`src/rtl/io_timer_pkg.sv`:
```
// io_timer_pkg
// Shared definitions for the io_timer peripheral: register offsets inside the
// 8-byte IO window, CTRL bit positions, prescaler select encodings and the
// prescaler terminal-count table.
package io_timer_pkg;

    // Register offsets (address[2:0])
    localparam logic [2:0] OFF_CTRL  = 3'd0;
    localparam logic [2:0] OFF_CMP_L = 3'd1;
    localparam logic [2:0] OFF_CMP_H = 3'd2;
    localparam logic [2:0] OFF_CNT_L = 3'd3;
    localparam logic [2:0] OFF_CNT_H = 3'd4;
    localparam logic [2:0] OFF_STAT  = 3'd5;

    // CTRL bit indices
    localparam int unsigned CTRL_EN    = 0;
    localparam int unsigned CTRL_CTC   = 1;
    localparam int unsigned CTRL_MIE   = 2;
    localparam int unsigned CTRL_OIE   = 3;
    localparam int unsigned CTRL_PS_LO = 4;
    localparam int unsigned CTRL_PS_HI = 5;

    // STAT bit indices
    localparam int unsigned STAT_MATCH = 0;
    localparam int unsigned STAT_OVF   = 1;

    // Prescaler select encodings
    typedef enum logic [1:0] {
        PS_DIV1   = 2'b00,
        PS_DIV8   = 2'b01,
        PS_DIV64  = 2'b10,
        PS_DIV256 = 2'b11
    } psSel_t;

    // Terminal count (divisor - 1) for a prescaler select value
    function automatic logic [7:0] prescTop(input psSel_t ps);
        logic [7:0] top;
        case (ps)
            PS_DIV1:   top = 8'd0;
            PS_DIV8:   top = 8'd7;
            PS_DIV64:  top = 8'd63;
            PS_DIV256: top = 8'd255;
            default:   top = 8'd0;
        endcase
        return top;
    endfunction

endpackage

```
`src/rtl/io_timer_prescaler.sv`:
```
// timer_prescaler
// 8-bit prescaler producing a one-cycle tick every 1/8/64/256 enabled cycles.
// Ports:
//   clk, rst : clock and synchronous active-high reset
//   en       : count enable; the counter is held at 0 while low
//   ps       : prescaler select (00=/1, 01=/8, 10=/64, 11=/256)
//   clear    : restart the prescale period (counter write)
//   tick     : one-cycle count strobe
module timer_prescaler
    import io_timer_pkg::*;
(
    input  logic       clk,
    input  logic       rst,
    input  logic       en,
    input  logic [1:0] ps,
    input  logic       clear,
    output logic       tick
);

    logic [7:0] presc;

    assign tick = en && (presc == prescTop(psSel_t'(ps)));

    always_ff @(posedge clk) begin
        if (rst || !en || clear) begin
            presc <= '0;
        end else if (tick) begin
            presc <= '0;
        end else begin
            presc <= presc + 8'd1;
        end
    end

endmodule

```
`src/rtl/io_timer.sv`:
```
// io_timer
// Memory-mapped 16-bit timer/counter on the CPU IO bus with prescaler,
// compare-match auto-clear (CTC), overflow flag and level interrupt.
// Ports:
//   clk, rst      : clock and synchronous active-high reset
//   address       : CPU IO address; window BASE_ADDR..BASE_ADDR+5
//   data_in       : CPU write data
//   data_out      : registered read data, 0 when no read was decoded
//   write_en      : CPU write strobe
//   read_en       : CPU read strobe
//   interrupt     : level request = MIE&MATCH | OIE&OVF
//   interrupt_clr : clears MATCH and OVF
module io_timer
    import io_timer_pkg::*;
#(
    parameter logic [15:0] BASE_ADDR = 16'h1000
) (
    input  logic        clk,
    input  logic        rst,
    input  logic [15:0] address,
    input  logic [7:0]  data_in,
    output logic [7:0]  data_out,
    input  logic        write_en,
    input  logic        read_en,
    output logic        interrupt,
    input  logic        interrupt_clr
);

    logic [5:0]  ctrl;
    logic [15:0] cmp;
    logic [15:0] cnt;
    logic        matchFlag;
    logic        ovfFlag;
    logic [7:0]  wrTmp;
    logic [7:0]  rdTmp;

    logic [2:0]  offset;
    logic        sel;
    logic        wrSel;
    logic        rdSel;
    logic        cntLoad;
    logic        tick;
    logic        matchSet;
    logic        ovfSet;
    logic        matchClr;
    logic        ovfClr;
    logic [15:0] cntNext;
    logic [7:0]  rdData;

    assign offset  = address[2:0];
    assign sel     = (address[15:3] == BASE_ADDR[15:3]) && (offset <= OFF_STAT);
    assign wrSel   = write_en && sel;
    assign rdSel   = read_en && sel;
    assign cntLoad = wrSel && (offset == OFF_CNT_L);

    assign matchClr = interrupt_clr || (wrSel && (offset == OFF_STAT) && data_in[STAT_MATCH]);
    assign ovfClr   = interrupt_clr || (wrSel && (offset == OFF_STAT) && data_in[STAT_OVF]);

    assign interrupt = (ctrl[CTRL_MIE] & matchFlag) | (ctrl[CTRL_OIE] & ovfFlag);

    timer_prescaler uPresc (
        .clk   (clk),
        .rst   (rst),
        .en    (ctrl[CTRL_EN]),
        .ps    (ctrl[CTRL_PS_HI:CTRL_PS_LO]),
        .clear (cntLoad),
        .tick  (tick)
    );

    // A counter load in the same cycle suppresses the tick entirely.
    // Overflow only reaches the else branch when CTC did not match, so the
    // CTC && cmp==FFFF exclusion collapses to a plain cnt==FFFF test there.
    always_comb begin
        cntNext  = cnt;
        matchSet = 1'b0;
        ovfSet   = 1'b0;
        if (tick && !cntLoad) begin
            if (ctrl[CTRL_CTC] && (cnt == cmp)) begin
                cntNext  = '0;
                matchSet = 1'b1;
            end else begin
                cntNext  = cnt + 16'd1;
                matchSet = (cnt == cmp);
                ovfSet   = (cnt == '1);
            end
        end
    end

    always_comb begin
        rdData = '0;
        case (offset)
            OFF_CTRL:  rdData = {2'b00, ctrl};
            OFF_CMP_L: rdData = cmp[7:0];
            OFF_CMP_H: rdData = cmp[15:8];
            OFF_CNT_L: rdData = cnt[7:0];
            OFF_CNT_H: rdData = rdTmp;
            OFF_STAT:  rdData = {6'b0, ovfFlag, matchFlag};
            default:   rdData = '0;
        endcase
    end

    always_ff @(posedge clk) begin
        if (rst) begin
            ctrl      <= '0;
            cmp       <= '0;
            cnt       <= '0;
            matchFlag <= 1'b0;
            ovfFlag   <= 1'b0;
            wrTmp     <= '0;
            rdTmp     <= '0;
            data_out  <= '0;
        end else begin
            data_out <= rdSel ? rdData : '0;

            // Latch the high byte at the low-byte read for a coherent pair
            if (rdSel && (offset == OFF_CNT_L)) begin
                rdTmp <= cnt[15:8];
            end

            if (wrSel) begin
                case (offset)
                    OFF_CTRL:  ctrl  <= data_in[5:0];
                    OFF_CMP_L: cmp   <= {wrTmp, data_in};
                    OFF_CMP_H: wrTmp <= data_in;
                    OFF_CNT_H: wrTmp <= data_in;
                    default:   ;
                endcase
            end

            cnt <= cntLoad ? {wrTmp, data_in} : cntNext;

            // Setting beats clearing in the same cycle
            matchFlag <= matchSet | (matchFlag & ~matchClr);
            ovfFlag   <= ovfSet   | (ovfFlag   & ~ovfClr);
        end
    end

endmodule

```
`config.mk`:
```
export PLATFORM = asap7
export DESIGN_NAME = io_timer
export DESIGN_NICKNAME = d
export VERILOG_FILES = /design/src/rtl/io_timer_pkg.sv /design/src/rtl/io_timer_prescaler.sv /design/src/rtl/io_timer.sv
export SDC_FILE = /design/constraint.sdc
export NUM_CORES = 1
export LEC_CHECK = 0
export ABC_CLOCK_PERIOD_IN_PS = 320
export BUFFER_PORTS_ARGS = -buffer_cell BUFx2_ASAP7_75t_R
export CORE_MARGIN = 0.75
export CORE_UTILIZATION = 40
export CORNER = BC
export CTS_BUF_LIST = BUFx8_ASAP7_75t_R BUFx16f_ASAP7_75t_R
export DETAILED_ROUTE_END_ITERATION = 8
export GPL_ROUTABILITY_DRIVEN = 0
export HOLD_SLACK_MARGIN = 2.0
export MAX_ROUTING_LAYER = M5
export PLACE_DENSITY = 0.55
export REMOVE_ABC_BUFFERS = 1
export SKIP_CTS_REPAIR_TIMING = 1
export SLEW_MARGIN = 20
export SYNTH_ARGS = -nofsm -noshare
export SYNTH_HDL_FRONTEND = slang
export SYNTH_SLANG_ARGS = --single-unit
```
`constraint.sdc`:
```
# times in ps, capacitances in fF
create_clock -name clk -period 320 [get_ports clk]
set_input_delay 32 -clock clk [delete_from_list [all_inputs] [get_ports clk]]
set_output_delay 32 -clock clk [all_outputs]
set_load 0.5 [all_outputs]
```
-- Word-level counts from Yosys, hierarchy flattened
Index checks and enable logic that the tools add are counted.
- $add $sub $neg: 2
- order comparisons: 1
- equality and inequality tests: 12
- muxes and demuxes: 9
- bitwise gates (word level): 10
- reductions and logical operators: 26
- operator list (operator ; count):
    two-way mux 16 bit ; 3
    case mux 8 bit (6 select lines) ; 1
    case mux 8 bit (4 select lines) ; 1
    adder 16 x 1 -> 16 bit, second input constant ; 1
    equality test 16 bit ; 1
    equality test 16 bit, second input constant ; 1
    equality test 13 x 10 -> 1 bit, second input constant ; 1
    logical AND 1 bit ; 11
    adder 8 x 1 -> 8 bit, second input constant ; 1
    equality test 8 bit ; 1
    equality test 3 x 2 -> 1 bit, second input constant ; 2
    equality test 3 bit, second input constant ; 2
    AND reduction 2 bit ; 3
    OR reduction 2 bit ; 3
    bitwise AND 1 bit ; 4
    equality test 2 bit, second input constant ; 2
    logical OR 1 bit ; 4
    two-way mux 1 bit ; 4
    equality test 3 x 1 -> 1 bit, second input constant ; 1
    less-or-equal comparator 3 bit, second input constant ; 1
    logical NOT 3 bit ; 1
    inverter 1 bit ; 3
    OR 1 bit ; 3
    equality test 2 x 1 -> 1 bit, second input constant ; 1
    3 further kinds ; 4
- register bits: 72
- bits of input ports: 29
- output and inout bits: 9
- word-level logic and storage cells: 69

-- Logic depth before layout (Yosys ltp)
Gate-level depths: netlist (run 1).
- word-level depth: 9
- depth in mapped cells: 9
- gate-level depth less buffers: 6

-- Cells and area by module
A second synthesis (run 1) with hierarchy kept.
- cells, all modules: 443
- area total of the unflattened synthesis: 57.547 µm²
- by module, submodules not included (module ; instances ; cells an instance ; area each (µm²) ; seq. area each (µm²)):
    io_timer ; 1 ; 395 ; 51.249 ; 18.662
    timer_prescaler ; 1 ; 48 ; 6.299 ; 2.333

-- Least setup slack after synthesis (run 1)
Ideal clock, no wire load.
- path type: register -> register
- start: register uPresc.presc[0]
- end: register cnt[2]
- library setup time: 15.0 ps
- arrival time: 220.9 ps
- required time: 305.0 ps
- setup slack: 84.0 ps
- stages on the path, launching flop included: 8
- buffers on the path: 1
- period minus slack after synthesis: 236.0 ps
- cells stage by stage: DFFHQNx1 -> OR3x1 -> AO221x1 -> OR3x1 -> BUFx2 -> OR5x1 -> AOI22x1 -> OA21x2
- cells in the longest elaborated chain, start to end: 4
- RTL lines (item ; line ; RTL):
    start, declared ; io_timer_prescaler.sv:20 ; logic [7:0] presc;
    start signal, assigned ; io_timer_prescaler.sv:30 ; presc <= presc + 8'd1;
    equality test 8 bit ; io_timer_prescaler.sv:22 ; assign tick = en && (presc == prescTop(psSel_t'(ps)));
    logical AND 1 bit ; io_timer_prescaler.sv:22 ;
    logical AND 1 bit ; io_timer.sv:77 ; if (tick && !cntLoad) begin
    nonzero test 2 bit (no line) ; - ;
    end signal, assigned ; io_timer.sv:130 ; cnt <= cntLoad ? {wrTmp, data_in} : cntNext;
    end, declared ; io_timer.sv:31 ; logic [15:0] cnt;
Every way passes these cells.
A chain may end at the register's enable or synchronous reset.

-- Final worst setup path (run 1)
- start: register cnt[0]
- end: register cnt[15]
- cells in the longest elaborated chain, start to end: 5
- elaborated cells on any way between the ends: 6
- those cells by class: add/sub (1); eq/ne (1); mux (3); reduce/logical (1)
- RTL lines (item ; line ; RTL):
    branches (longest 2 deep; another with adder 16 x 1 -> 16 bit) ; - ;
    two-way mux 16 bit * ; io_timer.sv:78 ; if (ctrl[CTRL_CTC] && (cnt == cmp)) begin
    two-way mux 16 bit * ; io_timer.sv:77 ;
    two-way mux 16 bit * ; io_timer.sv:130 ;
Mark *: on every way between the ends. The select of a mux whose other input is x is not followed.

==> metrics.cfg, run 1 <==
[outcome]
status = finished, final reports clean

[sta]
finClkSkew_ps = 2.56
post-route-min-period_ps = 266
hold_viol = 0
rsz0062_at_grt = false
finalSetupTns_ps = 0
relSlewSlack = 0.672
max_freq_mhz = 3750
finalCritPeriodShare = 0.832
worst_pin_slew_ps = 105
maxSlewViolCount = 0
finalSetupViolCount = 0

[detailed_routing]
first_pass_iters = 4
highest_layer = M5
drt-m2-wl_microns = 545
wl_m4_microns = 82
ant_nets = 0
viasPerCell = 7.30
routed_wl_mm = 1.25
drc = 0
avgRoutedWirePerCell_microns = 2.36
drtIter0Drc = 141
m3WireLength_microns = 592
vias = 3877

[placement]
hpwl_microns = 918
portBuffers = 37

[synthesis]
synth_warnings = 1
syn-cell-area_sq_um = 55.6
ys_ff_latch = 72
syn_avg_cell_area_sq_um = 0.134
synthArstFlopShare = 0
syn_inst = 414
synth.distinct_cells = 35
ys_seq_area_frac = 0.378
ys.flop_type = DFFHQNx1

[setup_path]
rr_startpoint = cnt[0]$_SDFFE_PP0P_
ff2ff_path_depth = 6
required_ps = 358
crit_fanout = 11
critPathArrivalTime_ps = 305
endpoint_kind = register
critPathLaunchType = register
critical_path_class = register to register
reg2reg_slack_ps = 54
r2r_end = cnt[15]$_SDFFE_PP0P_

[worst_hold_path]
holdPathStages = 2
min_to = ovfFlag$_SDFF_PP0_
min_path_type = input port to register
min_from = rst

[grt]
grt_pass1_vias = 3470
grt_overflow = 0
grt_max_degree = 23
track_usage = 0.116
grt_pass1_wl_mm = 1.93

[cts]
h-tree-depth = 3
root_buffer = BUFx8
tritoncts = done
clock-sinks = 72
cts.clk_slew.worst_paths_ps = 13
cts_buffers = 9
clk_latency_ps = 41
cts_max_path_buffers = 2

[cells_and_area]
syn2layout_area_growth_pct = 10.2
fillers = 688
diodes = 0
drive_above_1_share = 0.380
fin_nets = 469

[power]
p_leak_nw = 38.7
finalPower_w = 0.000671
power_density_nw_per_um2 = 11000
peakVddDrop_mv = 3.58

[job]
maxCapViolCount = 0

[floorplan]
die_area_sq_um = 176
num_rows = 43
ios = 38
core_area_sq_um = 137
initial_core_util = 0.406
chipWidth_microns = 13.3
fp.dieH_microns = 13.3

[stage by stage]
stage               hold slack, ps  instances  cell area (sq um)  utilization  setup WS, ps
finish                        6.42        531               61.2        0.448          53.6
global route                  5.23        531               61.2        0.448          46.6
floorplan                     26.7        386               53.2            -          59.3
detailed placement            48.8        515               59.0        0.431          49.6
global placement              47.7        515               59.0        0.431          52.6
CTS                           5.38        531               61.2        0.448          55.0
[routing by layer]
metal,GRT usage,vias to the layer above
M1,-,1528
M2,0.212,2146
M3,0.173,182
M4,0.0200,21
M5,0.0307,0
M6,-,0
M7,-,-
[power by group]
group	leakage (nW)	switching [W]	internal, W	total [W]
logic	24.9	0.0000203	0.0000153	0.0000357
registers	11.9	0.000000899	0.000340	0.000341
clock network	1.91	0.000133	0.000161	0.000294
total	38.7	0.000154	0.000517	0.000671
[how the worst max path moves through the flow]
stage / cells after the start / startpoint / end / slack (ps)
5_1_grt: 6 / cnt[0]$_SDFFE_PP0P_ / cnt[8]$_SDFFE_PP0P_ / 47
6_report: 6 / cnt[0]$_SDFFE_PP0P_ / cnt[15]$_SDFFE_PP0P_ / 54
2_1_floorplan: 6 / uPresc.presc[0]$_SDFF_PP0_ / cnt[10]$_SDFFE_PP0P_ / 59
3_3_place_gp: 6 / cnt[0]$_SDFFE_PP0P_ / cnt[8]$_SDFFE_PP0P_ / 53
3_5_place_dp: 6 / cnt[0]$_SDFFE_PP0P_ / cnt[5]$_SDFFE_PP0P_ / 50
4_1_cts: 6 / cnt[0]$_SDFFE_PP0P_ / cnt[5]$_SDFFE_PP0P_ / 55
[kinds of logic after synthesis]
kind of cell	synth area share
AO/OA/AOI/OAI	0.246
buffers and inverters	0.0740
flip-flops	0.378
AND/OR/NAND/NOR	0.226
XOR/XNOR	0.0759
[sequential cells by signal, indices dropped and copies added, names as in the netlist, 6 cells and up]
signal and flops:
cnt 16, data_out 8, uPresc.presc 8, ctrl 6
wrTmp 8, rdTmp 8, cmp 16
[final cells by class]
| class | count | area (sq um) | share of cell area |
|---|---|---|---|
| inverters | 41 | 1.79 | 0.0293 |
| clock inverters | 6 | 0.365 | 0.00595 |
| repair buffers | 43 | 3.22 | 0.0526 |
| multi-input cells | 273 | 30.4 | 0.497 |
| flip-flops and latches | 72 | 21.0 | 0.343 |
| clock buffers | 10 | 1.90 | 0.0310 |
| well taps | 86 | 2.51 | 0.0410 |
[critical path: stages (launching register included)]
cell      delay (ps)
DFFHQNx1          57
XNOR2x2           27
AND4x1            22
AND5x1            28
AND3x1            38
AOI211x1          53
AO32x1            38
[Yosys cell counts, types with 3 or more instances]
cell       n  area share
DFFHQNx1  72        0.38
NAND2x1   49       0.077
INVx1     41       0.032
OA211x2   40       0.084
BUFx2     19       0.025
XNOR2x2   19       0.055
OR3x1     18       0.028
AO21x1    17       0.027
OR4x1     14       0.026
NOR2x1    12       0.019
AND2x2    11       0.017
AO32x1    11       0.023
AND3x1    10       0.016
OA21x2    10       0.018
AOI211x1   8       0.025
OA22x2     8       0.021
OR2x2      8       0.013
OA222x2    7       0.022
BUFx3      6      0.0094
OR5x1      5       0.010
XOR2x2     4       0.012
AND4x1     3      0.0055
XNOR2x1    3      0.0094
[layout by cell type (no fill, tap or decap), types with 5 or more instances in the layout]
master	n
DFFHQNx1	72
NAND2x1	49
INVx1	41
OA211x2	40
BUFx2	37
XNOR2x2	19
OR3x1	18
AO21x1	17
OR4x1	14
NOR2x1	12
AND2x2	11
AO32x1	11
AND3x1	10
OA21x2	10
BUFx8	9
OR2x2	8
AOI211x1	8
OA22x2	8
OA222x2	7
BUFx3	6
OR5x1	5
INVx2	5
Power figures use the tool's default switching activity.
==> inputs of run 2 (changes only) <==
- ABC_CLOCK_PERIOD_IN_PS: 320 -> 250
- clock period: 320 -> 250 ps (I/O delays scaled with it)
==> run 2 against run 1 <==
Net effect:
- critical path type unchanged
- largest cell class unchanged
- first-iteration DRC count down 36%
- critical endpoint is now cnt[8]$_SDFFE_PP0P_
- non-clock buffer count up 23
- total power up 26%
- clock power up 22%
==> metrics.cfg, run 2 (synthesized netlist as in run 1, its figures left out) <==
[floorplan]
num_rows = 43
core_area_sq_um = 137
ios = 38
die_area_sq_um = 176
chipWidth_microns = 13.3
fp.dieH_microns = 13.3
initial_core_util = 0.406

[setup_path]
critPathArrivalTime_ps = 273
required_ps = 288
cpPeakStageDelay_ps = 55
crit_fanout = 8
r2r_end = cnt[8]$_SDFFE_PP0P_
critPathLaunchType = register
rr_startpoint = uPresc.presc[4]$_SDFF_PP0_
critical_path_class = register to register
endpoint_kind = register
endpoint = cnt[8]$_SDFFE_PP0P_
crit_buf_inv = 1
reg2reg_slack_ps = 15
slowest_stage = DFFHQNx1
cp.depth = 7
path_cells = OR4x1 > OA21x2 > OR3x1 > BUFx3 > AOI211x1 > XNOR2x2 > AO32x1
crit_start = uPresc.presc[4]$_SDFF_PP0_
cpLargestDelayFamily = simple AND/OR/NAND/NOR gates
ff2ff_path_depth = 7

[cells_and_area]
fin_nets = 492
syn2layout_area_growth_pct = 14.0
layout.area.seq_sq_um = 21.0
multi_input_area_sq_um = 30.4
drive_above_1_share = 0.410
layout_common_cells = 72 x DFFHQNx1, 49 x NAND2x1, 41 x INVx1, 40 x OA211x2, 40 x BUFx2
final_common_cell = DFFHQNx1
diodes = 0
fillers = 690
reg.largest.list = cmp x16, cnt x16

[power]
p_sw_w = 0.000211
p_leak_nw = 41.4
pwr-share-clk = 0.425
seq_power_share = 0.514
p_int_w = 0.000637
peakVddDrop_mv = 4.09
power_density_nw_per_um2 = 13400
swShare = 0.249
combPwrFrac = 0.061

[detailed_routing]
drt-m2-wl_microns = 552
m3WireLength_microns = 615
viasPerCell = 7.22
drtIter0Drc = 90
first_pass_iters = 4
drc = 0
avgRoutedWirePerCell_microns = 2.31
vias = 4001
routed_wl_mm = 1.28
highest_layer = M5
ant_nets = 0
wl_m4_microns = 89

[outcome]
status = finished, final reports clean

[cts]
clk_latency_ps = 41
cts_max_path_buffers = 2
tritoncts = done
clock-sinks = 72
root_buffer = BUFx8
cts_buffers = 9
cts.clk_slew.worst_paths_ps = 14
h-tree-depth = 3

[sta]
finalSetupTns_ps = 0
worst_pin_slew_ps = 78.9
hold_viol = 0
hold_ws_ps = 3.00
finalCritPeriodShare = 0.938
post-route-min-period_ps = 235
relSlewSlack = 0.753
finClkSkew_ps = 3.05
rsz0062_at_grt = false
maxSlewViolCount = 0
finalSetupViolCount = 0
max_freq_mhz = 4260

[job]
maxCapViolCount = 0

[worst_hold_path]
min_path_type = input port to register
holdPathStages = 2

[placement]
hpwl_microns = 941
portBuffers = 37

[grt]
grt_overflow = 0
grt_max_degree = 34
track_usage = 0.117
grt_pass1_wl_mm = 1.95
grt_pass1_vias = 3593

run 2: cell types whose count changed in the layout (fill, tap and decap cells not counted):
cell | previous run | this run
BUFx16f | 1 | 0
BUFx2 | 37 | 40
BUFx3 | 6 | 25
BUFx6f | 0 | 1
CKINVDCx5p33 | 0 | 1
INVx2 | 5 | 2
INVx3 | 1 | 3
INVx5 | 0 | 1
run 2: worst min-delay path by stage:
stage                     from                   to  slack (ps)
finish              data_in[5]  cnt[5]$_SDFFE_PP0P_           3
global route        data_in[5]  cnt[5]$_SDFFE_PP0P_           3
CTS                 data_in[6]  cnt[6]$_SDFFE_PP0P_          -2
detailed placement  data_in[6]  cnt[6]$_SDFFE_PP0P_          43
global placement    data_in[6]  cnt[6]$_SDFFE_PP0P_          43
floorplan                  rst  cnt[0]$_SDFFE_PP0P_          20
run 2: worst register-to-register path: stages (launching register included):
cell and delay (ps):
DFFHQNx1 55, OR4x1 32, OA21x2 14, OR3x1 33
BUFx3 25, AOI211x1 22, XNOR2x2 28, AO32x1 22
run 2: routing by layer:
layer | global-route usage | vias up
M7 | - | -
M6 | - | 0
M5 | 0.0215 | 0
M4 | 0.0236 | 23
M3 | 0.179 | 195
M2 | 0.214 | 2208
M1 | - | 1575
run 2: power by group through the flow:
stage                     clock network, W  registers, W  logic [W]
after floorplan                          0      0.000450  0.0000225
after global placement                   0      0.000450  0.0000508
after detailed placement                 0      0.000450  0.0000505
after CTS                         0.000364      0.000436  0.0000507
after global routing              0.000378      0.000435  0.0000540
final                             0.000360      0.000436  0.0000519
run 2: final cells by class:
cell class                      instances  area share
Clock buffer                            9      0.0249
Inverter                               41      0.0283
Multi-Input combinational cell        273       0.481
Tap cell                               86      0.0396
Sequential cell                        72       0.332
Timing Repair Buffer                   66      0.0829
Clock inverter                          7      0.0120
run 2: stage by stage:
stage,utilization,std cells,total power (W),cell area (sq um),worst slack [ps]
2_1_floorplan,-,386,0.000473,53.2,-10.7
3_3_place_gp,0.445,535,0.000501,60.8,5.94
3_5_place_dp,0.445,535,0.000500,60.8,4.85
4_1_cts,0.462,551,0.000850,63.1,17.6
5_1_grt,0.463,554,0.000867,63.3,11.5
6_report,0.463,554,0.000848,63.3,15.5
==> inputs of run 3 (changes only) <==
- ABC_CLOCK_PERIOD_IN_PS: 250 -> 290
- clock period: 250 -> 290 ps (I/O delays scaled with it)
==> run 3 against run 2 <==
Net effect:
- critical endpoint is now cnt[5]$_SDFFE_PP0P_
- register-to-register slack gained 27 ps
- critical path type unchanged
- non-clock buffer count shrank 21
- critical path depth shrank 1
==> metrics.cfg, run 3 (synthesized netlist as in run 1, its figures left out) <==
[worst_hold_path]
min_from = data_in[6]
min_path_type = input port to register
holdPathStages = 2
min_to = cnt[6]$_SDFFE_PP0P_

[sta]
finalCritPeriodShare = 0.853
maxSlewViolCount = 0
finalSetupViolCount = 0
worst_pin_slew_ps = 104
max_freq_mhz = 4040
post-route-min-period_ps = 247
rsz0062_at_grt = false
relSlewSlack = 0.674
finalSetupTns_ps = 0
finClkSkew_ps = 3.29
hold_ws_ps = 2.93
hold_viol = 0

[floorplan]
ios = 38
fp.dieH_microns = 13.3
num_rows = 43
die_area_sq_um = 176
chipWidth_microns = 13.3
initial_core_util = 0.406
core_area_sq_um = 137

[cts]
root_buffer = BUFx8
tritoncts = done
clk_latency_ps = 42
cts_max_path_buffers = 2
cts_buffers = 9
clock-sinks = 72
cts.clk_slew.worst_paths_ps = 13
h-tree-depth = 3

[detailed_routing]
viasPerCell = 7.41
drc = 0
first_pass_iters = 4
ant_nets = 0
routed_wl_mm = 1.26
drtIter0Drc = 153
avgRoutedWirePerCell_microns = 2.37
vias = 3951

[setup_path]
critPathLaunchType = register
ff2ff_path_depth = 6
critical_path_class = register to register
path_cells = OR3x1 > AO221x1 > OR3x1 > INVx1 > AOI211x1 > AO32x1
critPathArrivalTime_ps = 286
required_ps = 329
endpoint_kind = register
reg2reg_slack_ps = 43
worst_path_most_repeated_cell = OR3x1
cpPeakStageDelay_ps = 48
slowest_stage = DFFHQNx1
crit_fanout = 11
r2r_end = cnt[5]$_SDFFE_PP0P_
rr_startpoint = uPresc.presc[0]$_SDFF_PP0_

[cells_and_area]
fin_area_sq_um = 61.3
syn2layout_area_growth_pct = 10.3
reg.largest.list = cmp x16, cnt x16
fin_nets = 471
fillers = 708
final_common_cell = DFFHQNx1
drive_above_1_share = 0.383
final_cells = 533
layout_common_cells = 72 x DFFHQNx1, 49 x NAND2x1, 41 x INVx1, 40 x OA211x2, 37 x BUFx2
diodes = 0
postLayoutCoreUtil = 0.448

[power]
power_density_nw_per_um2 = 11800
peakVddDrop_mv = 3.79
p_leak_nw = 38.9

[placement]
hpwl_microns = 947
portBuffers = 37
place_area_sq_um = 59.1
dpl.cell_count = 517

[grt]
grt_overflow = 0
grt_pass1_wl_mm = 1.95
grt_max_degree = 35
grt_pass1_vias = 3621
track_usage = 0.117

[outcome]
status = finished, final reports clean

[job]
maxCapViolCount = 0

## run 3: report_power, final
part	switching (W)	internal [W]	leakage, nW	total, W
clock network	0.000157	0.000154	1.78	0.000311
registers	0.000000968	0.000375	11.9	0.000376
logic	0.0000226	0.0000166	25.3	0.0000391
total	0.000180	0.000546	38.9	0.000726
## run 3: layer usage
layer | wire length [microns] | track usage
M5 | 23 | 0.0252
M7 | 0 | -
M2 | 559 | 0.212
M4 | 77 | 0.0200
M3 | 603 | 0.180
M6 | 0 | -
## run 3: per-stage QoR
step           setup WS [ps]  total power [W]
2_1_floorplan           29.3         0.000408
3_3_place_gp            33.2         0.000427
3_5_place_dp            32.7         0.000427
4_1_cts                 45.1         0.000729
5_1_grt                 36.8         0.000744
6_report                42.6         0.000726
## run 3: worst max path at each step
stage                               startpoint              endpoint  slack (ps)  depth (start not counted)
global placement                    address[1]  cnt[15]$_SDFFE_PP0P_          33                          6
CTS                 uPresc.presc[0]$_SDFF_PP0_   cnt[5]$_SDFFE_PP0P_          45                          6
finish              uPresc.presc[0]$_SDFF_PP0_   cnt[5]$_SDFFE_PP0P_          43                          6
floorplan           uPresc.presc[0]$_SDFF_PP0_  cnt[10]$_SDFFE_PP0P_          29                          6
detailed placement                  address[1]  cnt[13]$_SDFFE_PP0P_          33                          6
global route        uPresc.presc[0]$_SDFF_PP0_   cnt[4]$_SDFFE_PP0P_          37                          6
## run 3: layout make-up
class / count / area [sq um] / share of cell area
multi-input combinational: 273 / 30.4 / 0.497
sequential: 72 / 21.0 / 0.343
timing repair buffer: 45 / 3.40 / 0.0554
tap: 86 / 2.51 / 0.0409
inverter: 41 / 1.79 / 0.0293
clock buffer: 9 / 1.57 / 0.0257
clock inverter: 7 / 0.569 / 0.00928
## run 3: critical path, delay by kind of cell (launching register included)
kind | cells | cell delay, ps
AND/OR/NAND/NOR | 2 | 58
AO/OA/AOI/OAI | 3 | 112
flip-flops | 1 | 48
buffers and inverters | 1 | 22
